--- config.mk ---
export PLATFORM = ihp-sg13g2
export DESIGN_NAME = sel_arb2_flat
export DESIGN_NICKNAME = d
export VERILOG_FILES = /design/src/rtl/sel_arb_pkg.sv /design/src/rtl/sel_arb2_if.sv /design/src/rtl/sel_arb_slot.sv /design/src/rtl/sel_arb2.sv /design/src/flat_wrapper.sv
export SDC_FILE = /design/constraint.sdc
export NUM_CORES = 1
export LEC_CHECK = 0
export ABC_AREA = 1
export BUFFER_PORTS_ARGS = -buffer_cell sg13g2_buf_2
export CORE_AREA = 20 20 83 86
export CTS_CLUSTER_SIZE = 4
export DETAILED_ROUTE_END_ITERATION = 10
export DIE_AREA = 0 0 103 106
export PLACE_DENSITY = 0.39
export SYNTH_ARGS = -nofsm -noshare
export SYNTH_HDL_FRONTEND = slang
export SYNTH_SLANG_ARGS = --single-unit
--- constraint.sdc ---
create_clock -name clk -period 0.8 [get_ports clk]
set_input_delay 0.04 -clock clk [delete_from_list [all_inputs] [get_ports clk]]
set_output_delay 0.04 -clock clk [all_outputs]
set_load 0.05 [all_outputs]
--- src/rtl/sel_arb_pkg.sv ---
// Shared types for the two-channel select arbiter: grant encoding and round-robin channel id.
package sel_arb_pkg;

  typedef enum logic [1:0] {GNT_NONE, GNT_A, GNT_B} gnt_t;
  typedef enum logic {CH_A, CH_B} ch_t;

  // A tie goes to the channel that was not granted last.
  function automatic gnt_t pick_grant(input logic a_full, input logic b_full, input ch_t rr_last);
    gnt_t g;
    g = GNT_NONE;
    if (a_full && b_full) begin
      g = (rr_last == CH_B) ? GNT_A : GNT_B;
    end else if (a_full) begin
      g = GNT_A;
    end else if (b_full) begin
      g = GNT_B;
    end
    return g;
  endfunction

endpackage

--- src/rtl/sel_arb2_if.sv ---
// Producer-side valid/ready pairs and downstream select/data outputs of sel_arb2.
interface sel_arb2_if #(
    parameter int WIDTH = 1
);
    logic             a_valid;
    logic [WIDTH-1:0] a_data;
    logic             a_ready;
    logic             b_valid;
    logic [WIDTH-1:0] b_data;
    logic             b_ready;
    logic             selA;
    logic [WIDTH-1:0] QA;
    logic             selB;
    logic [WIDTH-1:0] QB;

    modport slave (
        input  a_valid, a_data, b_valid, b_data,
        output a_ready, b_ready, selA, QA, selB, QB
    );

    modport master (
        output a_valid, a_data, b_valid, b_data,
        input  a_ready, b_ready, selA, QA, selB, QB
    );
endinterface

--- src/rtl/sel_arb_slot.sv ---
// One-entry channel buffer; a drain and an accept on the same edge keep it full with the new word.
module sel_arb_slot #(
    parameter int WIDTH = 1
) (
    input  logic             clk,
    input  logic             rst,
    input  logic             in_valid,
    input  logic [WIDTH-1:0] in_data,
    output logic             in_ready,
    input  logic             drain,
    output logic             full,
    output logic [WIDTH-1:0] data
);
    logic             full_q, full_d;
    logic [WIDTH-1:0] data_q, data_d;

    assign in_ready = !full_q || drain;
    assign full     = full_q;
    assign data     = data_q;

    always_comb begin
        full_d = full_q;
        data_d = data_q;
        if (in_valid && in_ready) begin
            full_d = 1'b1;
            data_d = in_data;
        end else if (drain) begin
            full_d = 1'b0;
        end
    end

    always_ff @(posedge clk or posedge rst) begin
        if (rst) begin
            full_q <= 1'b0;
            data_q <= '0;
        end else begin
            full_q <= full_d;
            data_q <= data_d;
        end
    end
endmodule

--- src/rtl/sel_arb2.sv ---
// Round-robin arbiter between two buffered channels driving mutually exclusive registered selects.
module sel_arb2
    import sel_arb_pkg::*;
#(
    parameter int WIDTH = 1
) (
    input  logic       clk,
    input  logic       rst,
    sel_arb2_if.slave  bus
);
    logic             a_full, b_full;
    logic [WIDTH-1:0] a_buf, b_buf;
    logic             drain_a, drain_b;
    gnt_t             gnt;

    ch_t              rr_last_q, rr_last_d;
    logic             selA_q, selA_d;
    logic             selB_q, selB_d;
    logic [WIDTH-1:0] QA_q, QA_d;
    logic [WIDTH-1:0] QB_q, QB_d;

    sel_arb_slot #(.WIDTH(WIDTH)) u_slot_a (
        .clk      (clk),
        .rst      (rst),
        .in_valid (bus.a_valid),
        .in_data  (bus.a_data),
        .in_ready (bus.a_ready),
        .drain    (drain_a),
        .full     (a_full),
        .data     (a_buf)
    );

    sel_arb_slot #(.WIDTH(WIDTH)) u_slot_b (
        .clk      (clk),
        .rst      (rst),
        .in_valid (bus.b_valid),
        .in_data  (bus.b_data),
        .in_ready (bus.b_ready),
        .drain    (drain_b),
        .full     (b_full),
        .data     (b_buf)
    );

    assign gnt     = pick_grant(a_full, b_full, rr_last_q);
    assign drain_a = (gnt == GNT_A);
    assign drain_b = (gnt == GNT_B);

    always_comb begin
        rr_last_d = rr_last_q;
        selA_d    = 1'b0;
        selB_d    = 1'b0;
        QA_d      = QA_q;
        QB_d      = QB_q;
        case (gnt)
            GNT_A: begin
                selA_d    = 1'b1;
                QA_d      = a_buf;
                rr_last_d = CH_A;
            end
            GNT_B: begin
                selB_d    = 1'b1;
                QB_d      = b_buf;
                rr_last_d = CH_B;
            end
            default: ;
        endcase
    end

    // rr_last resets to B so that A wins the first tie.
    always_ff @(posedge clk or posedge rst) begin
        if (rst) begin
            rr_last_q <= CH_B;
            selA_q    <= 1'b0;
            selB_q    <= 1'b0;
            QA_q      <= '0;
            QB_q      <= '0;
        end else begin
            rr_last_q <= rr_last_d;
            selA_q    <= selA_d;
            selB_q    <= selB_d;
            QA_q      <= QA_d;
            QB_q      <= QB_d;
        end
    end

    assign bus.selA = selA_q;
    assign bus.selB = selB_q;
    assign bus.QA   = QA_q;
    assign bus.QB   = QB_q;
endmodule

--- src/flat_wrapper.sv ---
// flat-port wrapper written by rule: the top's interface ports become plain ports
module sel_arb2_flat import sel_arb_pkg::*;
#(
    parameter int WIDTH = 1
)
  (clk, rst, bus_a_valid, bus_a_data, bus_b_valid, bus_b_data, bus_a_ready, bus_b_ready, bus_selA, bus_QA, bus_selB, bus_QB);
  sel_arb2_if #(.WIDTH(WIDTH)) bus_i ();
  input  logic clk;
  input  logic rst;
  input wire logic [$bits(bus_i.a_valid)-1:0] bus_a_valid;
  input wire logic [$bits(bus_i.a_data)-1:0] bus_a_data;
  input wire logic [$bits(bus_i.b_valid)-1:0] bus_b_valid;
  input wire logic [$bits(bus_i.b_data)-1:0] bus_b_data;
  output wire logic [$bits(bus_i.a_ready)-1:0] bus_a_ready;
  output wire logic [$bits(bus_i.b_ready)-1:0] bus_b_ready;
  output wire logic [$bits(bus_i.selA)-1:0] bus_selA;
  output wire logic [$bits(bus_i.QA)-1:0] bus_QA;
  output wire logic [$bits(bus_i.selB)-1:0] bus_selB;
  output wire logic [$bits(bus_i.QB)-1:0] bus_QB;
  assign bus_i.a_valid = bus_a_valid;
  assign bus_i.a_data = bus_a_data;
  assign bus_i.b_valid = bus_b_valid;
  assign bus_i.b_data = bus_b_data;
  assign bus_a_ready = bus_i.a_ready;
  assign bus_b_ready = bus_i.b_ready;
  assign bus_selA = bus_i.selA;
  assign bus_QA = bus_i.QA;
  assign bus_selB = bus_i.selB;
  assign bus_QB = bus_i.QB;
  sel_arb2 #(.WIDTH(WIDTH)) u_core (.clk(clk), .rst(rst), .bus(bus_i));
endmodule
==> impl_metrics.ini, run 1 <==
[clock_network]
clk_pin_slew_worst_paths_ps = 60
cts_inserted_buffers = 3
clock_sinks = 9
cts_buffer_depth = 2
clk_latency_ps = 150
cts_tree = built
cts_hold_buf = 0
cts.root.buffer_cell = buf_2
htreeDepth = 1

[global_route]
grt.total_usage = 0.0145
grt_antenna_before_repair = 0
grt_pass1_vias = 261
use_metal4 = 0
use_metal2 = 0.0386
top_usage_layer = Metal2
grt_overflow_total = 0
use_metal3 = 0.0221
grt_pass1_wl_mm = 1.53
grt_max_degree = 7

[logic_synthesis]
avgSynthCellArea_sq_um = 18.5
synth-seq-cells = 9
syn_nets = 41
yosys_warnings = 1
syn-instance-count = 35
synth.area.top_cells = dfrbpq_1, nand2_1, nand3_1
netlist_area_sq_um = 648
synth_top_area_share = 0.681
yosysTopAreaCell = dfrbpq_1
ys_seq_area_frac = 0.681
synth.distinct_cells = 8

[floorplanning]
dieArea_sq_um = 10900
core-area_sq_um = 3770
std_cell_rows = 16
initial_core_util = 0.172
nWellTaps = 0
pin_count = 12
chipHeight_microns = 106
die_w_microns = 103

[pwr]
max-vdd-ir-drop_mv = 7.23
powerDensity_nw_per_um2 = 1920
p_leak_nw = 187

[sta]
rsz0062_at_grt = no
relSlewSlack = 0.938
hold_viol_final = 0
skew_ps = 2.11
drv_slew = 0
max_freq_mhz = 1380
worst_pin_slew_ps = 155
fanout_violations = 0
fin_crit_sh = 0.904
finalSetupViolations = 0
period_minus_slack_ps = 723

[critical_path]
path_class = reg -> out
worstPathArrival_ps = 680
crit_start = u_core.u_slot_a.full
rr_worst_depth = 4
worstReg2RegStart = u_core.u_slot_a.full
critPathRequiredTime_ps = 760
end_kind = output port
cp_max_fo = 5
cp-start-kind = register
r2r-end = u_core.u_slot_a.data
crit_end = bus_a_ready
rrSetupSlack_ps = 140

[routing]
ant_nets = 0
drc = 0
route.metal4.wl_microns = 0
routedWlPerCell_microns = 19.9
routed-via-count = 247
first_pass_iters = 2
viasPerCell = 4.75
wl_metal3_microns = 472
drtIter0Drc = 1
metal2Wirelength_microns = 562
wirelength_mm = 1.03

[placed_design]
hpwl_microns = 860
place_congestion = 0.479
place_inst = 47
io_buffers = 11
placed_cell_area_sq_um = 762

[finish]
final_util = 0.215
drive_gt1_frac = 0.404
final_common_cell = buf_2
area_delta_synth_final_pct = 25.5
num_antenna_cells = 0
layout_common_cells = buf_2, nand2_1, inv_1, dfrbpq_1, nand3_1
finalInstanceArea_sq_um = 813
fin_nets = 59
fin_cells = 52

[worst_hold_path]
min_from = bus_b_data
min_path_type = in -> reg

[status]
status = completed

[job]
cap_viol_max_count = 0
-- area by class of cell --
type / count / area [sq um]
clock buffer: 3 / 27.2
timing repair buffer: 13 / 127
inverter: 6 / 38.1
fill: 277 / 2960
clock inverter: 1 / 5.44
sequential: 9 / 446
multi-input combinational: 20 / 169
-- cells in the mapped netlist --
master,instances
dfrbpq_1,9
inv_4,1
inv_1,5
a21oi_1,2
nand3_1,4
nand2_2,2
o21ai_1,3
nand2_1,9
-- power by group --
group	internal, mW	switching, mW
Combinational	0.145	0.326
Sequential	0.853	0.0665
Clock	0.0782	0.0957
Total	1.08	0.488
-- cell families after synthesis --
kind of cell / share of synthesized area
simple gates: 0.190
flops: 0.681
buf+inv: 0.0588
compound gates: 0.0700
-- through the flow --
| step | hold slack (ps) | power (mW) | TNS [ps] | setup WS [ps] |
|---|---|---|---|---|
| after floorplan | 143 | 1.25 | -434 | -123 |
| after global placement | 219 | 1.40 | 0 | 154 |
| after detailed placement | 220 | 1.40 | 0 | 158 |
| after CTS | 48.1 | 1.57 | 0 | 10.1 |
| after global routing | 41.4 | 1.65 | 0 | 8.16 |
| final | 56.7 | 1.56 | 0 | 77.1 |
-- how the worst min path moves through the flow --
stage	to	depth (start not counted)
floorplan	u_core.u_slot_b.full	2
global placement	u_core.u_slot_a.data	3
detailed placement	u_core.u_slot_a.data	3
CTS	u_core.u_slot_b.data	3
global route	u_core.u_slot_a.data	3
finish	u_core.u_slot_b.data	3
-- flip-flops by register name, indices dropped and copies added (netlist names) --
signal and flops:
u_core.bus.selB 1, u_core.rr_last_q 1, u_core.u_slot_b.data 1, u_core.bus.QB 1, u_core.bus.selA 1, u_core.u_slot_a.full 1
u_core.bus.QA 1, u_core.u_slot_a.data 1, u_core.u_slot_b.full 1
-- worst max-delay path: stages (launching register included) --
cell      delay (ps)
dfrbpq_2         210
nand3_1          160
buf_4            160
-- repair_timing --
| item | in CTS | in global routing |
|---|---|---|
| gates resized for setup | 0 | 2 |
| setup buffers | 0 | 1 |
| endpoints found under the setup margin | 0 | 2 |
-- metal layers --
layer	part of all wire	up-vias
Metal2	0.54	97
Metal1	-	150
Metal4	0	0
Metal3	0.46	0
Metal5	0	-
Note: power is estimated with default switching activity, not from simulation.
==> inputs of run 2 (changes only) <==
--- a/config.mk
+++ b/config.mk
@@ -11,7 +11,7 @@
 export CTS_CLUSTER_SIZE = 4
 export DETAILED_ROUTE_END_ITERATION = 10
 export DIE_AREA = 0 0 103 106
-export PLACE_DENSITY = 0.39
+export PLACE_DENSITY = 0.42
 export SYNTH_ARGS = -nofsm -noshare
 export SYNTH_HDL_FRONTEND = slang
 export SYNTH_SLANG_ARGS = --single-unit
==> constraint.sdc (replaced) <==
create_clock -name clk -period 0.8 [get_ports clk]
set_input_delay 0.16 -clock clk [delete_from_list [all_inputs] [get_ports clk]]
set_output_delay 0.16 -clock clk [all_outputs]
set_load 0.05 [all_outputs]
==> run 2 against run 1 <==
  * Global-route usage increased by 0.14 points
  * Combinational power increased by 3%
  * Fmax down 7.5%
  * Critical path depth rose by 1
  * Sequential share of layout area decreased by 1.4 points
  * Register-to-register slack got worse by 20 ps
  * Sequential cell count is the same
  * Sequential power is essentially flat
  * Largest power group unchanged
  * Highest routed layer unchanged
==> impl_metrics.ini, run 2 (same netlist as run 1, synthesis figures left out) <==
[status]
status = completed

[finish]
final_util = 0.221
drive_gt1_frac = 0.396
fin_nets = 60
fillers = 271
finalInstanceArea_sq_um = 835
fin_cells = 53
area_delta_synth_final_pct = 28.9
layout_common_cells = buf_2, nand2_1, inv_1, dfrbpq_1, nand3_1
num_antenna_cells = 0
final_common_cell = buf_2

[job]
cap_viol_max_count = 0

[sta]
tns_ps = 0
hold_viol_final = 0
rsz0062_at_grt = yes
finalSetupViolations = 0
max_freq_mhz = 1280
worst_pin_slew_ps = 121
skew_ps = 0.356
fin_crit_sh = 0.977
relSlewSlack = 0.952
fanout_violations = 0
worst_slack_ps = 18.7
period_minus_slack_ps = 781
drv_slew = 0
hold_ws_ps = 176

[routing]
wirelength_mm = 1.07
routedWlPerCell_microns = 20.2
drc = 0
drtIter0Drc = 24
ant_nets = 0
first_pass_iters = 2
routed-via-count = 260
viasPerCell = 4.91

[clock_network]
clock_sinks = 9
clk_latency_ps = 150
cts_inserted_buffers = 3
cts_buffer_depth = 2
htreeDepth = 1
cts_tree = built
clk_pin_slew_worst_paths_ps = 50
cts.root.buffer_cell = buf_2

[global_route]
grt_overflow_total = 0
grt_antenna_before_repair = 0
grt_max_degree = 7
grt_pass1_vias = 302
grt_pass1_wl_mm = 1.68
grt.total_usage = 0.0160

[worst_hold_path]
min_path_type = in -> reg

[critical_path]
cp-start-kind = register
worstPathArrival_ps = 620
end_kind = output port
cp_max_fo = 4
path_class = reg -> out
critPathRequiredTime_ps = 640

[pwr]
powerDensity_nw_per_um2 = 1890
p_leak_nw = 186
max-vdd-ir-drop_mv = 5.02
power_mw = 1.57

[placed_design]
place_ws_ps = 112
io_buffers = 11
place_congestion = 0.508
place_inst = 48
placed_cell_area_sq_um = 784

[floorplanning]
chipHeight_microns = 106
core-area_sq_um = 3770
std_cell_rows = 16
nWellTaps = 0
pin_count = 12
die_w_microns = 103
dieArea_sq_um = 10900
initial_core_util = 0.172
run 2: worst paths after layout:
path | depth (start not counted) | slack [ps] | to | start
min reg2reg | 2 | 290 | u_core.bus.QA | u_core.u_slot_a.data
min in group asynchronous | 2 | 290 | u_core.u_slot_b.full | rst
max | 3 | 20 | bus_b_ready | u_core.rr_last_q
min | 3 | 180 | u_core.u_slot_a.data | bus_a_data
max reg2reg | 5 | 120 | u_core.u_slot_a.data | u_core.u_slot_a.full
max in group asynchronous | 3 | 400 | u_core.u_slot_a.data | rst
run 2: power breakdown:
group	switching [mW]	internal (mW)	total [mW]
clock	0.0911	0.0780	0.169
sequential	0.0683	0.854	0.922
combinational	0.331	0.152	0.483
total	0.490	1.08	1.57
run 2: what timing repair did:
item	4_1_cts	5_1_grt
pin swaps	1	0
setup buffers	1	0
setup endpoints to repair	2	2
hold buffers	0	0
gates resized for setup	2	0
run 2: layout make-up:
type | instances | area (sq um) | share of cell area
Clock buffer | 3 | 27.2 | 0.0326
Clock inverter | 1 | 5.44 | 0.00652
Inverter | 6 | 38.1 | 0.0457
Multi-Input combinational cell | 20 | 169 | 0.202
Sequential cell | 9 | 446 | 0.535
Timing Repair Buffer | 14 | 149 | 0.178
run 2: metal layers:
| layer | global-route usage | part of all wire | wire, microns | up-vias |
|---|---|---|---|---|
| Metal1 | - | - | - | 153 |
| Metal2 | 0.0336 | 0.46 | 490 | 107 |
| Metal3 | 0.0306 | 0.54 | 578 | 0 |
| Metal4 | 0 | 0 | 0 | 0 |
| Metal5 | 0 | 0 | 0 | - |
run 2: critical path, cell delays in order (launching register included):
cell and delay (ps):
dfrbpq_2 210, inv_4 30, nand3_1 90, buf_4 130
==> inputs of run 3 (changes only) <==
--- a/config.mk
+++ b/config.mk
@@ -7,11 +7,13 @@
 export LEC_CHECK = 0
 export ABC_AREA = 1
 export BUFFER_PORTS_ARGS = -buffer_cell sg13g2_buf_2
+export CELL_PAD_IN_SITES_DETAIL_PLACEMENT = 0
+export CELL_PAD_IN_SITES_GLOBAL_PLACEMENT = 1
 export CORE_AREA = 20 20 83 86
 export CTS_CLUSTER_SIZE = 4
 export DETAILED_ROUTE_END_ITERATION = 10
 export DIE_AREA = 0 0 103 106
-export PLACE_DENSITY = 0.42
+export PLACE_DENSITY = 0.48
 export SYNTH_ARGS = -nofsm -noshare
 export SYNTH_HDL_FRONTEND = slang
 export SYNTH_SLANG_ARGS = --single-unit
==> run 3 against run 2 <==
  * Combinational power about the same
  * Fmax fell by 1.4%
  * Clock-buffer cell count unchanged
  * Total power up 0.60%
  * Critical path depth unchanged
  * Clock power increased by 4%
  * Highest routed layer unchanged
  * First-iteration DRC count decreased by 50%
  * Worst hold slack got worse by 4.8 ps
==> impl_metrics.ini, run 3 (same netlist as run 1, synthesis figures left out) <==
[global_route]
grt_pass1_vias = 280
grt.total_usage = 0.0168
grt_max_degree = 7
grt_antenna_before_repair = 0
grt_pass1_wl_mm = 1.80
grt_overflow_total = 0

[critical_path]
cp-start-kind = register
cp_slowest_stage_delay_ps = 210
cp_max_fo = 4
path_class = reg -> out
crit_chain = inv_4, nand3_1, buf_4
critPathRequiredTime_ps = 640
slowest_stage = dfrbpq_2
worstPathArrival_ps = 630
end_kind = output port

[clock_network]
cts_buffer_depth = 2
cts_tree = built
cts_hold_buf = 0
htreeDepth = 1
clk_latency_ps = 160
cts_inserted_buffers = 3
clk_pin_slew_worst_paths_ps = 60
clock_sinks = 9
cts.root.buffer_cell = buf_2

[routing]
drc = 0
drtIter0Drc = 12
ant_nets = 0
viasPerCell = 4.96
routed-via-count = 263
wirelength_mm = 1.13
first_pass_iters = 3
routedWlPerCell_microns = 21.4

[floorplanning]
die_w_microns = 103
dieArea_sq_um = 10900
pin_count = 12
nWellTaps = 0
core-area_sq_um = 3770
chipHeight_microns = 106
std_cell_rows = 16
initial_core_util = 0.172

[sta]
fanout_violations = 0
hold_ws_ps = 171
fin_crit_sh = 0.990
rsz0062_at_grt = yes
skew_ps = 1.80
max_freq_mhz = 1260
relSlewSlack = 0.947
hold_viol_final = 0
drv_slew = 0
worst_slack_ps = 7.83
period_minus_slack_ps = 792
finalSetupViolations = 0
worst_pin_slew_ps = 132

[placed_design]
hpwl_microns = 878
place_ws_ps = 106
place_inst = 48
place_congestion = 0.509
io_buffers = 11

[finish]
area_delta_synth_final_pct = 28.9
fin_cells = 53
drive_gt1_frac = 0.396
layout_common_cells = buf_2, nand2_1, inv_1, dfrbpq_1, nand3_1
final_util = 0.221
num_antenna_cells = 0
final_common_cell = buf_2
fin_nets = 60

[status]
status = completed

[pwr]
powerDensity_nw_per_um2 = 1900
power_mw = 1.58
p_leak_nw = 185
max-vdd-ir-drop_mv = 6.92

[worst_hold_path]
min_path_type = in -> reg

[job]
cap_viol_max_count = 0
==> run 3: per-layer routing <==
| metal | up-vias | track usage | routed length (microns) |
|---|---|---|---|
| Metal1 | 152 | - | - |
| Metal2 | 111 | 0.0464 | 599 |
| Metal3 | 0 | 0.0240 | 533 |
| Metal4 | 0 | 0 | 0 |
| Metal5 | - | 0 | 0 |
==> run 3: power by group <==
group / switching (mW) / internal [mW]
combinational: 0.332 / 0.152
sequential: 0.0703 / 0.853
clock: 0.0976 / 0.0782
==> run 3: path summary, 6_finish.rpt <==
| kind | start | endpoint | slack (ps) | cells after the start |
|---|---|---|---|---|
| min in group asynchronous | rst | u_core.u_slot_a.data | 300 | 2 |
| worst min register to register | u_core.u_slot_a.data | u_core.u_slot_a.data | 290 | 2 |
| worst min-delay path | bus_b_data | u_core.u_slot_b.data | 170 | 3 |
| worst max register to register | u_core.rr_last_q | u_core.u_slot_a.data | 120 | 5 |
| worst max-delay path | u_core.rr_last_q | bus_b_ready | 8 | 3 |
| max in group asynchronous | rst | u_core.u_slot_a.full | 390 | 3 |
==> run 3: critical path, delay by kind of cell (launching register included) <==
kind,cells,cell delay [ps]
buffers and inverters,2,170
and+or+nand+nor,1,90
DFF,1,210
==> run 3: repair_timing <==
item | CTS | global route
setup buffers | 1 | 0
resized for setup | 2 | 0
setup endpoints to repair | 2 | 2
pin swaps | 1 | 0
==> run 3: area by class of cell <==
type	count	area, sq um
inverter	6	38.1
timing repair buffer	14	149
multi-input combinational	20	169
clock inverter	1	5.44
fill	279	2940
clock buffer	3	27.2
sequential	9	446
==> run 3: through the flow <==
stage | cell area [sq um] | TNS, ps
2_1_floorplan | 653 | -434
3_3_place_gp | 784 | 0
3_5_place_dp | 784 | 0
4_1_cts | 835 | -13.1
5_1_grt | 835 | -114
6_report | 835 | 0
